<file path="src/rtl/mem_access_unit.sv">
// mem_access_unit
// Turns single CPU byte, halfword and word load/store requests into accesses
// on a word-wide data memory. Each access takes one memory cycle. Sub-word
// stores are done as a read-modify-write within that single cycle, using the
// combinational memory read port.
//
// Ports
//   clk, reset        clock; asynchronous active-high reset
//   req, wr           access request (sampled only while ready=1); 1=store, 0=load
//   size, sext        00 byte, 01 halfword, 10 word, 11 illegal; sign-extend loads
//   addr, wdata       byte address; right-aligned store data
//   ready             idle and able to accept a request
//   done, err         completion pulse; err marks a rejected (misaligned/illegal) access
//   rdata             extended load result, held until the next load completes
//   mem_we, mem_addr  memory write enable; word index (addr[31:2])
//   mem_wd, mem_rd    full-word memory write data; combinational memory read data
module mem_access_unit (
  input  logic        clk,
  input  logic        reset,
  input  logic        req,
  input  logic        wr,
  input  logic [1:0]  size,
  input  logic        sext,
  input  logic [31:0] addr,
  input  logic [31:0] wdata,
  output logic        ready,
  output logic        done,
  output logic        err,
  output logic [31:0] rdata,
  output logic        mem_we,
  output logic [31:0] mem_addr,
  output logic [31:0] mem_wd,
  input  logic [31:0] mem_rd
);

  localparam int DATA_W = 32;

  typedef enum logic [1:0] {IDLE, EXEC, DONE, ERR} state_t;

  state_t              state_q, state_d;
  logic                wr_q, wr_d;
  logic [1:0]          size_q, size_d;
  logic                sext_q, sext_d;
  logic [1:0]          lane_q, lane_d;
  logic [DATA_W-1:0]   wdata_q, wdata_d;
  logic [DATA_W-1:0]   mem_addr_q, mem_addr_d;
  logic [DATA_W-1:0]   rdata_q, rdata_d;
  logic                ready_q, ready_d;
  logic                done_q, done_d;
  logic                err_q, err_d;
  logic                mem_we_q, mem_we_d;

  function automatic logic is_illegal(input logic [1:0] sz, input logic [1:0] lo);
    return (sz == 2'b11) || (sz == 2'b01 && lo[0]) || (sz == 2'b10 && lo != 2'b00);
  endfunction

  // Pick the addressed lane out of a memory word and extend it to 32 bits.
  function automatic logic [DATA_W-1:0] load_extend(input logic [DATA_W-1:0] word,
                                                     input logic [1:0] sz,
                                                     input logic [1:0] lane,
                                                     input logic sx);
    logic signed [7:0]  b;
    logic signed [15:0] h;
    logic [DATA_W-1:0]  r;
    b = word[{lane, 3'b000} +: 8];
    h = lane[1] ? word[31:16] : word[15:0];
    case (sz)
      2'b00:   r = sx ? DATA_W'(b) : {24'd0, b};
      2'b01:   r = sx ? DATA_W'(h) : {16'd0, h};
      default: r = word;
    endcase
    return r;
  endfunction

  // Replace only the addressed lane of the current memory word.
  function automatic logic [DATA_W-1:0] store_merge(input logic [DATA_W-1:0] word,
                                                     input logic [DATA_W-1:0] wd,
                                                     input logic [1:0] sz,
                                                     input logic [1:0] lane);
    logic [DATA_W-1:0] r;
    r = word;
    case (sz)
      2'b00: r[{lane, 3'b000} +: 8] = wd[7:0];
      2'b01: begin
        if (lane[1]) r[31:16] = wd[15:0];
        else         r[15:0]  = wd[15:0];
      end
      default: r = wd;
    endcase
    return r;
  endfunction

  always_comb begin
    state_d    = state_q;
    wr_d       = wr_q;
    size_d     = size_q;
    sext_d     = sext_q;
    lane_d     = lane_q;
    wdata_d    = wdata_q;
    mem_addr_d = mem_addr_q;
    rdata_d    = rdata_q;
    ready_d    = 1'b0;
    done_d     = 1'b0;
    err_d      = 1'b0;
    mem_we_d   = 1'b0;
    case (state_q)
      // Accept: latch the whole request so later input changes cannot
      // disturb the access in flight.
      IDLE: begin
        ready_d = 1'b1;
        if (req) begin
          ready_d = 1'b0;
          wr_d    = wr;
          size_d  = size;
          sext_d  = sext;
          lane_d  = addr[1:0];
          wdata_d = wdata;
          if (is_illegal(size, addr[1:0])) begin
            // Rejected accesses never touch the memory port.
            state_d = ERR;
            done_d  = 1'b1;
            err_d   = 1'b1;
          end else begin
            state_d    = EXEC;
            mem_we_d   = wr;
            mem_addr_d = {2'b00, addr[31:2]};
          end
        end
      end
      // Memory cycle: capture load data at the end of EXEC.
      EXEC: begin
        state_d = DONE;
        done_d  = 1'b1;
        if (!wr_q) rdata_d = load_extend(mem_rd, size_q, lane_q, sext_q);
      end
      DONE, ERR: begin
        state_d = IDLE;
        ready_d = 1'b1;
      end
      default: begin
        state_d = IDLE;
        ready_d = 1'b1;
      end
    endcase
  end

  always_ff @(posedge clk or posedge reset) begin
    if (reset) begin
      state_q    <= IDLE;
      wr_q       <= 1'b0;
      size_q     <= 2'b00;
      sext_q     <= 1'b0;
      lane_q     <= 2'b00;
      wdata_q    <= '0;
      mem_addr_q <= '0;
      rdata_q    <= '0;
      ready_q    <= 1'b1;
      done_q     <= 1'b0;
      err_q      <= 1'b0;
      mem_we_q   <= 1'b0;
    end else begin
      state_q    <= state_d;
      wr_q       <= wr_d;
      size_q     <= size_d;
      sext_q     <= sext_d;
      lane_q     <= lane_d;
      wdata_q    <= wdata_d;
      mem_addr_q <= mem_addr_d;
      rdata_q    <= rdata_d;
      ready_q    <= ready_d;
      done_q     <= done_d;
      err_q      <= err_d;
      mem_we_q   <= mem_we_d;
    end
  end

  // Write data depends on mem_rd during EXEC, so it cannot be registered.
  // Outside a store's EXEC cycle it is held at zero.
  always_comb begin
    mem_wd = '0;
    if (state_q == EXEC && wr_q) mem_wd = store_merge(mem_rd, wdata_q, size_q, lane_q);
  end

  assign ready    = ready_q;
  assign done     = done_q;
  assign err      = err_q;
  assign rdata    = rdata_q;
  assign mem_we   = mem_we_q;
  assign mem_addr = mem_addr_q;

endmodule
</file>
<file path="config.mk">
export PLATFORM = asap7
export DESIGN_NAME = mem_access_unit
export DESIGN_NICKNAME = d
export VERILOG_FILES = /design/src/rtl/mem_access_unit.sv
export SDC_FILE = /design/constraint.sdc
export NUM_CORES = 1
export LEC_CHECK = 0
export ABC_AREA = 1
export BUFFER_PORTS_ARGS = -buffer_cell BUFx4_ASAP7_75t_R
export CAP_MARGIN = 20
export CORE_MARGIN = 1
export CORE_UTILIZATION = 54
export CORNER = BC
export CTS_CLUSTER_SIZE = 8
export DETAILED_ROUTE_END_ITERATION = 12
export PLACE_DENSITY_LB_ADDON = 0.12
export SLEW_MARGIN = 20
export SYNTH_ARGS = -nofsm -noshare
export SYNTH_HDL_FRONTEND = slang
export SYNTH_SLANG_ARGS = --single-unit
export TNS_END_PERCENT = 30
</file>
<file path="constraint.sdc">
# times in ps, capacitances in fF
create_clock -name clk -period 380 [get_ports clk]
set_clock_uncertainty 15 [all_clocks]
set_input_delay 57 -clock clk [delete_from_list [all_inputs] [get_ports clk]]
set_output_delay 57 -clock clk [all_outputs]
set_load 10 [all_outputs]
</file>
After elaboration in Yosys (flattened, before gate mapping)
Index checks and enable logic that the tools add are counted.
Operators by class
  add/subtract/negate cells: 1
  eq/ne operators: 8
  shift-type cells: 3
  multiplexer cells: 21
  bitwise operators: 2
  reduce and logical (&&, ||, !) cells: 12
Operators by type and width (count)
  one-hot mux 32 bit (2 select lines): 2
  two-way mux 32 bit: 3
  two-way mux 16 bit: 3
  bitwise mux 32 bit: 1
  variable shift 8 x 7 -> 32 bit (first input constant): 1
  indexed part select 32 x 6 -> 8 bit: 1
  indexed part select 8 x 7 -> 32 bit: 1
  == test 2 bit (second input constant): 4
  two-way mux 1 bit: 7
  negator 5 -> 7 bit: 1
  == test 2 x 1 -> 1 bit (second input constant): 3
  one-hot mux 2 bit (3 select lines): 1
  zero test 2 bit: 2
  two-way mux 2 bit: 2
  one-hot mux 1 bit (2 select lines): 2
  AND reduction 2 bit: 2
  logical AND 1 bit: 3
  AND reduction 3 bit: 1
  logical OR 1 bit: 2
  != test 2 bit (second input constant): 1
  NOT 1 bit: 2
  nonzero test 2 bit: 1
  OR reduction 2 bit: 1
Storage, ports and cells
  bits in registers: 106
  input bits: 103
  output and inout port bits: 100
  word-level logic and storage cells: 59

Depth between registers and ports, before layout
Gate-level depths: netlist of the first run.
  depth in word-level cells: 7
  depth in mapped cells: 8
  gate-level depth less buffers: 7

Least setup slack after synthesis of the first run
Ideal clock, no wire load.
  path type: register -> output
  start point: reg size_q[0]
  end point: out mem_wd[29]
  arrival time: 193.4 ps
  data required time: 308.0 ps
  path slack: 114.6 ps
  cell stages (with the launch flop): 7
  path buffers: 1
  cell sequence: DFFASRHQNx1 -> INVx1 -> NAND2x1 -> NOR2x1 -> BUFx3 -> AOI221x1 -> AOI21x1
On the way
  longest elaborated chain between the ends: 3
  elaborated cells on any way between the ends: 4
  those cells by class: eq/ne: 1; mux: 2; reduce/logical: 1
RTL lines
  start, declared: RTL line 42  | logic [1:0] size_q, size_d;
  start signal, assigned: RTL line 164  | size_q <= size_d;
  == test 2 x 1 -> 1 bit / zero test 2 bit (equally long branches): RTL line 82  | case (sz)
  one-hot mux 32 bit (2 select lines) (*): RTL line 82
  two-way mux 32 bit (*): RTL line 181  | if (state_q == EXEC && wr_q) mem_wd = store_merge(mem_rd, wdata_q, size_q, lane_q);
  end, declared: RTL line 32  | output logic [31:0] mem_wd,
Mark *: on every way between the ends. The rest lies on a longest branch, timed or not.

Worst setup path after layout of the first run
  start point: reg size_q[1]
  end point: out mem_wd[19]
The elaborated chain is that of the path after synthesis.

==> metrics.txt, run 1 <==
# TYPE chip_impl_metric gauge
chip_impl_metric{name="synth_seq_area_share",unit="%"} 42.6
chip_impl_info{name="critPathLaunchType",value="flop"} 1
chip_impl_info{name="synthDominantAreaCellType",value="DFFASRHQNx1_ASAP7_75t_R"} 1
chip_impl_metric{name="fp.coreArea",unit="µm²"} 171
chip_impl_info{name="clock_root_buffer",value="BUFx4_ASAP7_75t_R"} 1
chip_impl_info{name="cts_tree",value="done"} 1
chip_impl_metric{name="areaGrowthSynthToFinish",unit="%"} 29.3
chip_impl_metric{name="p_per_area",unit="nW/µm²"} 25000
chip_impl_metric{name="finalHoldViolCount",unit=""} 0
chip_impl_metric{name="worst-r2r-cell-count",unit=""} 8
chip_impl_metric{name="overflow",unit=""} 0
chip_impl_metric{name="vdd_ir_drop_max",unit="µV"} 5580
chip_impl_info{name="layout.cells.most_common_list",value="209 x BUFx4_ASAP7_75t_R, 117 x INVx1_ASAP7_75t_R, 106 x DFFASRHQNx1_ASAP7_75t_R, 106 x TIEHIx1_ASAP7_75t_R, 105 x AO21x1_ASAP7_75t_R"} 1
chip_impl_metric{name="max_slew_vio_count",unit=""} 0
chip_impl_metric{name="num_vias",unit=""} 7357
chip_impl_metric{name="holdBufCountCts",unit=""} 0
chip_impl_metric{name="maximum_number_of_pins_on_one_net_before_global_route_repair",unit=""} 53
chip_impl_info{name="synth_top_flop_cell",value="DFFASRHQNx1_ASAP7_75t_R"} 1
chip_impl_metric{name="worst_hold_path.num_cells",unit=""} 2
chip_impl_metric{name="cap_violations",unit=""} 0
chip_impl_info{name="critical_path_class",value="flop to output pin"} 1
chip_impl_metric{name="finalWorstPathRequiredPeriod",unit="ps"} 378
chip_impl_metric{name="drcViolationCount",unit=""} 0
chip_impl_metric{name="asyncSetResetFlopFracSynth",unit="%"} 100
chip_impl_metric{name="routing_usage_on_m4",unit="%"} 5.19
chip_impl_metric{name="grt_first_pass_wirelength",unit="mm"} 3.53
chip_impl_metric{name="finalSetupViolations",unit=""} 0
chip_impl_metric{name="dp.final_hpwl",unit="mm"} 1.81
chip_impl_metric{name="post-cts-setup-buffers",unit=""} 0
chip_impl_info{name="grt_setup_unrepaired",value="true"} 1
chip_impl_metric{name="final_core_utilization",unit="%"} 71.4
chip_impl_metric{name="synth.avg_cell_area",unit="µm²"} 0.132
chip_impl_metric{name="post_cts.resized_instances",unit=""} 0
chip_impl_metric{name="m3_usage",unit="%"} 23.1
chip_impl_metric{name="std_cell_rows",unit=""} 48
chip_impl_metric{name="global_route.usage.m2",unit="%"} 27.2
chip_impl_metric{name="slew_headroom",unit="%"} 58.6
chip_impl_metric{name="critPathMaxFanout",unit=""} 18
chip_impl_info{name="endpoint_kind",value="output pin"} 1
chip_impl_metric{name="worst-slew-pin-transition",unit="ps"} 132
chip_impl_metric{name="cp_data_arrival_time",unit="ps"} 306
chip_impl_metric{name="clock_tree.buffer_depth",unit=""} 2
chip_impl_metric{name="fin_nets",unit=""} 1106
chip_impl_info{name="hp-start",value="addr[15]"} 1
chip_impl_metric{name="drt_first_iter_violations",unit=""} 144
chip_impl_metric{name="remaining_antenna_violation_count_after_routing",unit=""} 0
chip_impl_metric{name="die_x",unit="µm"} 15.2
chip_impl_metric{name="ys_types",unit=""} 26
chip_impl_metric{name="gpl.final_weighted_congestion",unit=""} 0.608
chip_impl_metric{name="num_antenna_cells",unit=""} 0
chip_impl_info{name="grt.busiest_layer",value="M2"} 1
chip_impl_metric{name="first_pass_iters",unit=""} 4
chip_impl_metric{name="maxClockFrequency",unit="GHz"} 2.65
chip_impl_info{name="most_common_library_cell_in_the_layout_ignoring_fill_and_taps",value="BUFx4_ASAP7_75t_R"} 1
chip_impl_metric{name="cts_num_sinks",unit=""} 106
chip_impl_info{name="worst_r2r_startpoint",value="size_q[1]"} 1
chip_impl_metric{name="die_area",unit="µm²"} 231
chip_impl_metric{name="static-leakage-power",unit="nW"} 62.0
chip_impl_metric{name="worstPathRequired",unit="ps"} 308
chip_impl_metric{name="post_synth_inst_count",unit=""} 715
chip_impl_info{name="synth_area_leaders",value="DFFASRHQNx1_ASAP7_75t_R 43%, AO21x1_ASAP7_75t_R 9.7%, AOI21x1_ASAP7_75t_R 8.9%"} 1
chip_impl_metric{name="clkTransAtPathRegs",unit="ps"} 24
chip_impl_metric{name="die_height",unit="µm"} 15.2
chip_impl_metric{name="grt_util_all_layers",unit="%"} 12.1
chip_impl_metric{name="route.detailed.vias_per_inst",unit=""} 6.67
chip_impl_metric{name="cts_made_buffers",unit=""} 9
chip_impl_metric{name="post_drt_wl_per_cell",unit="µm"} 2.06
chip_impl_metric{name="regArea",unit="µm²"} 40.2
chip_impl_metric{name="fin_crit_sh",unit="%"} 99.4
chip_impl_metric{name="port_buffers",unit=""} 200
chip_impl_metric{name="multiInputGateArea",unit="µm²"} 45.0
chip_impl_metric{name="synth_top_area_share",unit="%"} 42.6
chip_impl_info{name="r2r_end",value="rdata[1]"} 1
chip_impl_metric{name="cts_max_level",unit=""} 3
chip_impl_info{name="holdPathEnd",value="mem_addr[13]"} 1
chip_impl_metric{name="number_of_primary_i_o_pins",unit=""} 203
chip_impl_info{name="status",value="complete, no violations"} 1
chip_impl_metric{name="grt_pass1_vias",unit=""} 6864
chip_impl_metric{name="synthesis.area",unit="µm²"} 94.3
chip_impl_metric{name="reg2reg_setup_slack",unit="ps"} 116
chip_impl_metric{name="yosys_register_bits",unit=""} 106
chip_impl_metric{name="starting_density_of_the_core",unit="%"} 55.2
chip_impl_metric{name="ys_warn_count",unit=""} 1
chip_impl_metric{name="fraction_of_layout_cells_with_a_size_suffix_above_1",unit="%"} 33.5
chip_impl_metric{name="drt-total-wl",unit="mm"} 2.27
chip_impl_metric{name="num-fill-cells",unit=""} 949
chip_impl_metric{name="report.power.total",unit="mW"} 3.04
chip_impl_info{name="hold_path_class",value="input port to flop"} 1
chip_impl_metric{name="worst_skew_pair.late_latency",unit="ps"} 52
==> metal layers <==
layer / part of all wire [%] / vias to the layer above / wire (µm)
M7: 0 / - / 0
M6: 0.044 / 0 / 1
M5: 5.9 / 4 / 133
M4: 14 / 144 / 321
M3: 46 / 589 / 1050
M2: 34 / 3862 / 767
M1: - / 2758 / -
==> cell usage after synthesis, types with 2 or more instances <==
cell,number
AOI221x1_ASAP7_75t_R,16
DFFASRHQNx1_ASAP7_75t_R,106
AO21x1_ASAP7_75t_R,105
AOI22x1_ASAP7_75t_R,22
NAND2x2_ASAP7_75t_R,2
INVx1_ASAP7_75t_R,118
OA21x2_ASAP7_75t_R,28
AOI21x1_ASAP7_75t_R,72
BUFx2_ASAP7_75t_R,24
AND3x1_ASAP7_75t_R,3
BUFx3_ASAP7_75t_R,16
BUFx6f_ASAP7_75t_R,3
AND2x2_ASAP7_75t_R,67
INVx2_ASAP7_75t_R,2
NOR2x1_ASAP7_75t_R,77
NOR2x2_ASAP7_75t_R,5
OAI21x1_ASAP7_75t_R,3
NAND2x1_ASAP7_75t_R,38
==> sequential cells by signal, indices dropped and copies added (netlist names) <==
name	cells
done	1
err	1
lane_q	2
mem_addr	30
mem_we	1
rdata	32
ready	1
sext_q	1
size_q	2
state_q	2
wdata_q	32
wr_q	1
==> worst max path at each step <==
stage	startpoint	end	slack (ps)	cells after the start
floorplan	reset	ready	31	1
global placement	lane_q[1]	mem_wd[14]	63	6
detailed placement	lane_q[1]	mem_wd[14]	60	6
CTS	lane_q[1]	mem_wd[14]	3	6
global route	size_q[1]	mem_wd[19]	-8	8
finish	size_q[1]	mem_wd[19]	2	8
==> report_power, final <==
part,internal [mW],switching (mW)
combinational,0.723,1.24
sequential,0.704,0.143
clock,0.0871,0.149
==> cell families (layout without fill, tap and decap cells) <==
group           count (synthesis)  after routing  share of synthesized area [%]
simple gates                  194            194                           18.4
other cells                     2            108                         0.0928
flops                         106            106                           42.6
compound gates                248            248                           29.2
buf+inv                       165            351                           9.60
==> worst max-delay path: stages (launching register included) <==
cell,delay (ps)
DFFASRHQNx1_ASAP7_75t_R,78
INVx3_ASAP7_75t_R,13
BUFx3_ASAP7_75t_R,34
NOR2x2_ASAP7_75t_R,32
NAND2x1_ASAP7_75t_R,21
NAND2x2_ASAP7_75t_R,17
NAND2x1_ASAP7_75t_R,14
AOI21x1_ASAP7_75t_R,10
BUFx4_ASAP7_75t_R,28
==> cell type report <==
| class | instances | share of cell area, % |
|---|---|---|
| Multi-Input combinational cell | 442 | 36.9 |
| Sequential cell | 106 | 33.0 |
| Timing Repair Buffer | 215 | 18.0 |
| Inverter | 121 | 4.40 |
| Tie cell | 108 | 3.88 |
| Tap cell | 96 | 2.30 |
| Clock buffer | 11 | 1.00 |
| Clock inverter | 4 | 0.514 |
==> metrics by stage <==
step / hold WS (ps) / instance area, µm² / cells / setup slack [ps] / setup TNS (ps)
finish: 5.59 / 122 / 1103 / 2.13 / 0
global route: 1.32 / 122 / 1103 / -8.19 / -8.19
CTS: 5.04 / 122 / 1103 / 2.94 / 0
detailed placement: 33.4 / 120 / 1088 / 60.4 / 0
global placement: 33.5 / 120 / 1087 / 63.1 / 0
floorplan: 32.6 / 98.9 / 821 / 31.2 / 0
Power figures use the tool's default switching activity.
==> run 2: changes to the inputs <==
Settings changed: ABC_AREA 1 to 0, CORE_UTILIZATION 54 to 55.
==> run 2 against run 1 <==
Synthesized area up 3.8%. Sequential cell count did not move. Register-to-register slack gained 6 ps. First-iteration DRC count grew 88%. Worst hold slack better by 1.9 ps. Clock power fell by 5%. Sequential power down 6.0%. Routed wire length is 3.8% higher. Final cell count is 3.4% lower.
==> metrics.txt, run 2 <==
# TYPE chip_impl_metric gauge
chip_impl_info{name="status",value="complete, no violations"} 1
chip_impl_metric{name="route.detailed.vias_per_inst",unit=""} 7.27
chip_impl_info{name="synth_commonest_cells",value="143 x OA21x2_ASAP7_75t_R, 106 x DFFASRHQNx1_ASAP7_75t_R, 87 x NAND2x1_ASAP7_75t_R, 86 x INVx1_ASAP7_75t_R, 50 x BUFx2_ASAP7_75t_R"} 1
chip_impl_metric{name="worst-slew-pin-transition",unit="ps"} 181
chip_impl_info{name="critical_path_cell_by_cell",value="INVx1 > OR3x1 > OAI22x1 > OA21x2 > BUFx4"} 1
chip_impl_info{name="endpoint_kind",value="output pin"} 1
chip_impl_metric{name="detailedPlace.worstSlack",unit="ps"} 80.2
chip_impl_metric{name="die_area",unit="µm²"} 235
chip_impl_info{name="cts_tree",value="done"} 1
chip_impl_metric{name="post_synth_inst_count",unit=""} 700
chip_impl_info{name="synthDominantAreaCellType",value="DFFASRHQNx1_ASAP7_75t_R"} 1
chip_impl_metric{name="num-fill-cells",unit=""} 938
chip_impl_metric{name="ys_warn_count",unit=""} 1
chip_impl_metric{name="worstPathRequired",unit="ps"} 308
chip_impl_metric{name="cts_num_sinks",unit=""} 106
chip_impl_info{name="critPathLaunchType",value="flop"} 1
chip_impl_metric{name="fin_crit_sh",unit="%"} 95.3
chip_impl_metric{name="maximum_number_of_pins_on_one_net_before_global_route_repair",unit=""} 65
chip_impl_info{name="post-synth-top-count-cell",value="OA21x2_ASAP7_75t_R"} 1
chip_impl_metric{name="drcViolationCount",unit=""} 0
chip_impl_metric{name="areaGrowthSynthToFinish",unit="%"} 25.7
chip_impl_info{name="critical_path.slowest_cell",value="DFFASRHQNx1_ASAP7_75t_R"} 1
chip_impl_metric{name="die_x",unit="µm"} 15.3
chip_impl_metric{name="post_cts.resized_instances",unit=""} 0
chip_impl_metric{name="fp.coreArea",unit="µm²"} 176
chip_impl_metric{name="vdd_ir_drop_max",unit="µV"} 5290
chip_impl_metric{name="starting_density_of_the_core",unit="%"} 55.7
chip_impl_metric{name="worst_skew_pair.late_latency",unit="ps"} 51
chip_impl_metric{name="slew_headroom",unit="%"} 43.5
chip_impl_metric{name="maxClockFrequency",unit="GHz"} 2.76
chip_impl_metric{name="finalHoldViolCount",unit=""} 0
chip_impl_metric{name="static-leakage-power",unit="nW"} 64.3
chip_impl_metric{name="remaining_antenna_violation_count_after_routing",unit=""} 0
chip_impl_metric{name="slowest_cell_delay_on_critical_path",unit="ps"} 68
chip_impl_metric{name="drt_first_iter_violations",unit=""} 271
chip_impl_metric{name="final.setup.worst_slack",unit="ps"} 17.9
chip_impl_metric{name="clkTransAtPathRegs",unit="ps"} 25
chip_impl_metric{name="post_drt_wl_per_cell",unit="µm"} 2.21
chip_impl_metric{name="num_antenna_cells",unit=""} 0
chip_impl_info{name="hold_path_class",value="input port to flop"} 1
chip_impl_metric{name="synth_seq_area_share",unit="%"} 41.1
chip_impl_metric{name="finalWorstPathRequiredPeriod",unit="ps"} 362
chip_impl_metric{name="grt_pass1_vias",unit=""} 7049
chip_impl_metric{name="max_slew_vio_count",unit=""} 0
chip_impl_info{name="synth_top_flop_cell",value="DFFASRHQNx1_ASAP7_75t_R"} 1
chip_impl_info{name="layout.cells.most_common_list",value="209 x BUFx4_ASAP7_75t_R, 143 x OA21x2_ASAP7_75t_R, 106 x DFFASRHQNx1_ASAP7_75t_R, 106 x TIEHIx1_ASAP7_75t_R, 87 x NAND2x1_ASAP7_75t_R"} 1
chip_impl_metric{name="num_vias",unit=""} 7747
chip_impl_metric{name="number_of_primary_i_o_pins",unit=""} 203
chip_impl_metric{name="drt-total-wl",unit="mm"} 2.36
chip_impl_metric{name="asyncSetResetFlopFracSynth",unit="%"} 100
chip_impl_metric{name="gpl.final_weighted_congestion",unit=""} 0.601
chip_impl_metric{name="overflow",unit=""} 0
chip_impl_metric{name="finalSetupViolations",unit=""} 0
chip_impl_metric{name="yosys_register_bits",unit=""} 106
chip_impl_metric{name="ys_types",unit=""} 35
chip_impl_metric{name="p_per_area",unit="nW/µm²"} 21800
chip_impl_info{name="clock_root_buffer",value="BUFx4_ASAP7_75t_R"} 1
chip_impl_metric{name="clock_tree.buffer_depth",unit=""} 2
chip_impl_metric{name="final_core_utilization",unit="%"} 70.0
chip_impl_metric{name="synthesis.area",unit="µm²"} 97.9
chip_impl_metric{name="synth_top_area_share",unit="%"} 41.1
chip_impl_metric{name="grt_util_all_layers",unit="%"} 12.1
chip_impl_metric{name="grt_first_pass_wirelength",unit="mm"} 3.60
chip_impl_metric{name="summed_negative_setup_slack_over_all_endpoints",unit="ps"} 0
chip_impl_metric{name="port_buffers",unit=""} 200
chip_impl_metric{name="dp.final_hpwl",unit="mm"} 1.78
chip_impl_metric{name="cp_data_arrival_time",unit="ps"} 290
chip_impl_metric{name="synth.avg_cell_area",unit="µm²"} 0.140
chip_impl_metric{name="critPathMaxFanout",unit=""} 15
chip_impl_metric{name="std_cell_rows",unit=""} 49
chip_impl_info{name="critical_path_class",value="flop to output pin"} 1
chip_impl_metric{name="fraction_of_layout_cells_with_a_size_suffix_above_1",unit="%"} 48.0
chip_impl_metric{name="cap_violations",unit=""} 0
chip_impl_metric{name="cts_made_buffers",unit=""} 9
chip_impl_info{name="synth_area_leaders",value="DFFASRHQNx1_ASAP7_75t_R 41%, OA21x2_ASAP7_75t_R 15%, NAND2x1_ASAP7_75t_R 7.8%"} 1
chip_impl_info{name="most_common_library_cell_in_the_layout_ignoring_fill_and_taps",value="BUFx4_ASAP7_75t_R"} 1
chip_impl_metric{name="die_height",unit="µm"} 15.3
chip_impl_metric{name="cts_max_level",unit=""} 3
chip_impl_metric{name="fin_nets",unit=""} 1065
chip_impl_info{name="grt_setup_unrepaired",value="false"} 1
chip_impl_metric{name="first_pass_iters",unit=""} 6
[run 2: cell count changes in the layout (fill, tap and decap cells not counted), moves of 43 or more]
cell | before | now
NAND2x1_ASAP7_75t_R | 38 | 87
AND2x2_ASAP7_75t_R | 67 | 24
NOR2x1_ASAP7_75t_R | 76 | 10
OA21x2_ASAP7_75t_R | 28 | 143
AOI21x1_ASAP7_75t_R | 72 | 0
AO21x1_ASAP7_75t_R | 105 | 27
[run 2: what timing repair did]
item,in CTS,in global routing
hold endpoints to repair,0,1
hold buffers,0,1
setup buffers,0,0
[run 2: critical path, delay by kind of cell (launching register included)]
kind	cells	cell delay, ps
DFF	1	68
buffers and inverters	2	70
AOI/OAI and AO/OA	2	39
and+or+nand+nor	1	56
[run 2: cell families (layout without fill, tap and decap cells)]
logic type / count (synthesis) / after routing / share of synthesized area (%)
AOI/OAI and AO/OA: 275 / 275 / 34.2
buffers and inverters: 161 / 322 / 10.4
and+or+nand+nor: 156 / 156 / 14.3
other: 2 / 108 / 0.0894
DFF: 106 / 106 / 41.1
[run 2: final timing paths]
check / endpoint / startpoint / cells after the start / slack, ps
max: mem_wd[10] / lane_q[1] / 5 / 18
min: mem_addr[17] / addr[19] / 2 / 8
max reg2reg: rdata[10] / size_q[1] / 5 / 122
min reg2reg: rdata[11] / rdata[11] / 1 / 24
max in group asynchronous: mem_addr[2] / reset / 3 / 247
min in group asynchronous: rdata[9] / reset / 2 / 23
[run 2: cell type report]
type	instances	area (µm²)	share of cell area, %
multi-input combinational	431	47.5	38.6
timing repair buffer	215	21.9	17.8
sequential	106	40.2	32.7
clock inverter	7	0.846	0.687
tie	108	4.72	3.84
clock buffer	9	0.919	0.747
inverter	91	4.08	3.32
tap	98	2.86	2.32
[run 2: layer usage]
| layer | vias to the layer above | track usage (%) | routed length [µm] |
|---|---|---|---|
| M1 | 2811 | - | - |
| M2 | 4141 | 27.7 | 769 |
| M3 | 649 | 23.2 | 1140 |
| M4 | 146 | 3.94 | 299 |
| M5 | 0 | 5.12 | 148 |
| M6 | 0 | 0 | 0 |
| M7 | - | 0 | 0 |
[run 2: power by group]
group | leakage [nW] | total, mW | switching, mW | internal, mW
Clock | 1.17 | 0.225 | 0.154 | 0.0709
Combinational | 50.2 | 1.66 | 0.948 | 0.708
Sequential | 12.9 | 0.796 | 0.149 | 0.647
Total | 64.3 | 2.68 | 1.25 | 1.43
[run 2: per-stage QoR]
stage          cells  total power [mW]  hold slack, ps  area, µm²
6_report        1065              2.68            7.54        123
5_1_grt         1065              2.75            2.45        123
4_1_cts         1064              2.68           0.747        123
3_5_place_dp    1048              2.46            23.8        121
3_3_place_gp    1048              2.44            23.6        121
2_1_floorplan    806              2.14            22.1        102
==> run 3: changes to the inputs <==
==> constraint.sdc (replaced) <==
# times in ps, capacitances in fF
create_clock -name clk -period 380 [get_ports clk]
set_clock_uncertainty 15 [all_clocks]
set_input_delay 114 -clock clk [delete_from_list [all_inputs] [get_ports clk]]
set_output_delay 114 -clock clk [all_outputs]
set_load 10 [all_outputs]
==> run 3 against run 2 <==
Fmax fell by 4.2%. Final cell count rose by 1.0%. Highest routed layer is now M6. Clock-buffer cell count rose by 3. Worst hold slack improved by 16 ps. First-iteration DRC count rose by 25%. Worst setup slack got worse by 16 ps. Non-clock buffer count rose by 11. Core utilization rose by 0.83 points. Sequential share of layout area fell by 0.38 points. Clock power rose by 6%. Sequential cell count did not move.
==> metrics.txt, run 3 (synthesis gave the netlist of run 2 again) <==
# TYPE chip_impl_metric gauge
chip_impl_info{name="status",value="complete, no violations"} 1
chip_impl_info{name="layout.cells.most_common_list",value="203 x BUFx4_ASAP7_75t_R, 143 x OA21x2_ASAP7_75t_R, 106 x DFFASRHQNx1_ASAP7_75t_R, 106 x TIEHIx1_ASAP7_75t_R, 87 x NAND2x1_ASAP7_75t_R"} 1
chip_impl_metric{name="gpl.final_weighted_congestion",unit=""} 0.595
chip_impl_metric{name="fraction_of_layout_cells_with_a_size_suffix_above_1",unit="%"} 48.8
chip_impl_metric{name="die_area",unit="µm²"} 235
chip_impl_metric{name="cts_max_level",unit=""} 3
chip_impl_metric{name="layout.cell_area.non_filler",unit="µm²"} 124
chip_impl_info{name="endpoint_kind",value="output pin"} 1
chip_impl_info{name="critPathLaunchType",value="flop"} 1
chip_impl_metric{name="num_vias",unit=""} 7845
chip_impl_metric{name="first_pass_iters",unit=""} 4
chip_impl_info{name="grt_setup_unrepaired",value="false"} 1
chip_impl_metric{name="post_drt_wl_per_cell",unit="µm"} 2.25
chip_impl_metric{name="placed_area",unit="µm²"} 122
chip_impl_metric{name="clock_tree.buffer_depth",unit=""} 2
chip_impl_metric{name="clkTransAtPathRegs",unit="ps"} 23
chip_impl_metric{name="finalWorstPathRequiredPeriod",unit="ps"} 378
chip_impl_metric{name="fin_nets",unit=""} 1076
chip_impl_metric{name="worst_skew_pair.late_latency",unit="ps"} 50
chip_impl_metric{name="std_cell_rows",unit=""} 49
chip_impl_metric{name="fin_crit_sh",unit="%"} 99.5
chip_impl_metric{name="port_buffers",unit=""} 200
chip_impl_metric{name="cap_violations",unit=""} 0
chip_impl_metric{name="overflow",unit=""} 0
chip_impl_metric{name="cp_data_arrival_time",unit="ps"} 249
chip_impl_info{name="critical_path_class",value="flop to output pin"} 1
chip_impl_metric{name="vdd_ir_drop_max",unit="µV"} 4700
chip_impl_metric{name="finalSetupViolations",unit=""} 0
chip_impl_metric{name="drt_first_iter_violations",unit=""} 340
chip_impl_metric{name="detailedPlace.worstSlack",unit="ps"} 24.3
chip_impl_metric{name="slew_headroom",unit="%"} 54.4
chip_impl_metric{name="static-leakage-power",unit="nW"} 65.7
chip_impl_metric{name="critPathMaxFanout",unit=""} 37
chip_impl_metric{name="drt-total-wl",unit="mm"} 2.42
chip_impl_metric{name="grt_pass1_vias",unit=""} 7289
chip_impl_metric{name="maximum_number_of_pins_on_one_net_before_global_route_repair",unit=""} 72
chip_impl_metric{name="p_per_area",unit="nW/µm²"} 21800
chip_impl_info{name="grt.busiest_layer",value="M2"} 1
chip_impl_metric{name="m3_usage",unit="%"} 24.8
chip_impl_metric{name="die_height",unit="µm"} 15.3
chip_impl_info{name="cts_tree",value="done"} 1
chip_impl_info{name="most_common_library_cell_in_the_layout_ignoring_fill_and_taps",value="BUFx4_ASAP7_75t_R"} 1
chip_impl_metric{name="die_x",unit="µm"} 15.3
chip_impl_metric{name="worstPathRequired",unit="ps"} 251
chip_impl_metric{name="number_of_primary_i_o_pins",unit=""} 203
chip_impl_metric{name="areaGrowthSynthToFinish",unit="%"} 27.2
chip_impl_metric{name="starting_density_of_the_core",unit="%"} 55.7
chip_impl_metric{name="num_antenna_cells",unit=""} 0
chip_impl_metric{name="dp.final_hpwl",unit="mm"} 1.85
chip_impl_metric{name="global_route.usage.m2",unit="%"} 27.9
chip_impl_metric{name="finalHoldViolCount",unit=""} 0
chip_impl_metric{name="remaining_antenna_violation_count_after_routing",unit=""} 0
chip_impl_metric{name="cts_num_sinks",unit=""} 106
chip_impl_metric{name="final.setup.worst_slack",unit="ps"} 2.02
chip_impl_metric{name="route.detailed.vias_per_inst",unit=""} 7.29
chip_impl_metric{name="worst-slew-pin-transition",unit="ps"} 146
chip_impl_metric{name="summed_negative_setup_slack_over_all_endpoints",unit="ps"} 0
chip_impl_info{name="hold_path_class",value="flop to flop"} 1
chip_impl_metric{name="max_slew_vio_count",unit=""} 0
chip_impl_metric{name="fp.coreArea",unit="µm²"} 176
chip_impl_metric{name="maxClockFrequency",unit="GHz"} 2.65
chip_impl_info{name="clock_root_buffer",value="BUFx4_ASAP7_75t_R"} 1
chip_impl_metric{name="cts_made_buffers",unit=""} 9
chip_impl_metric{name="grt_first_pass_wirelength",unit="mm"} 3.70
chip_impl_metric{name="drcViolationCount",unit=""} 0
chip_impl_metric{name="holdBufCountCts",unit=""} 0
chip_impl_metric{name="grt_util_all_layers",unit="%"} 12.5
chip_impl_metric{name="routing_usage_on_m4",unit="%"} 3.77
==> run 3: changes by cell type in the layout (fill, tap and decap cells not counted), sizes merged <==
cell  before  now
BUF      224  238
INV       97   94
==> run 3: metal layers <==
| layer | vias to the layer above | routed length (µm) |
|---|---|---|
| M7 | - | 0 |
| M6 | 0 | 2 |
| M5 | 2 | 153 |
| M4 | 151 | 320 |
| M3 | 695 | 1190 |
| M2 | 4165 | 759 |
| M1 | 2832 | - |
==> run 3: power by group <==
| group | total, mW | internal (mW) | switching (mW) | leakage, nW |
|---|---|---|---|---|
| registers | 0.784 | 0.647 | 0.137 | 12.9 |
| logic | 1.70 | 0.725 | 0.972 | 51.4 |
| clock network | 0.238 | 0.0926 | 0.145 | 1.34 |
==> run 3: worst max-delay path, cell delays in order (launching register included) <==
cell and delay, ps:
DFFASRHQNx1_ASAP7_75t_R 45, BUFx6f_ASAP7_75t_R 18, BUFx10_ASAP7_75t_R 22, NAND2x1_ASAP7_75t_R 18
OA21x2_ASAP7_75t_R 17, OA222x2_ASAP7_75t_R 26, NOR2x1_ASAP7_75t_R 7, BUFx4_ASAP7_75t_R 29
==> run 3: final timing paths <==
check	start	to	slack [ps]	depth (start not counted)
max	lane_q[1]	mem_wd[24]	2	7
min	rdata[10]	rdata[10]	24	1
max reg2reg	state_q[1]	mem_addr[3]	135	6
min reg2reg	rdata[10]	rdata[10]	24	1
max in group asynchronous	reset	mem_addr[6]	205	3
min in group asynchronous	reset	wdata_q[11]	67	2
==> run 3: cell type report <==
type | count | area (µm²)
clock buffer | 12 | 1.34
clock inverter | 4 | 0.612
fill | 932 | 51.3
inverter | 91 | 4.08
multi-input combinational | 431 | 47.5
sequential | 106 | 40.2
tap | 98 | 2.86
tie | 108 | 4.72
timing repair buffer | 226 | 23.2
==> run 3: per-stage QoR <==
step | hold slack (ps) | cells | power [mW] | utilization, %
after global routing | 24.9 | 1076 | 2.79 | 70.8
after CTS | 24.1 | 1076 | 2.71 | 70.7
after detailed placement | 23.8 | 1054 | 2.47 | 69.3
after floorplan | 22.1 | 806 | 2.14 | -
after global placement | 23.5 | 1054 | 2.45 | 69.3
final | 23.9 | 1076 | 2.72 | 70.8
==> run 3: timing repair <==
item / in CTS / in global routing
setup buffers: 6 / 0
resized for setup: 2 / 7
pin swaps: 0 / 1
setup endpoints to repair: 24 / 10
hold endpoints to repair: 0 / 0
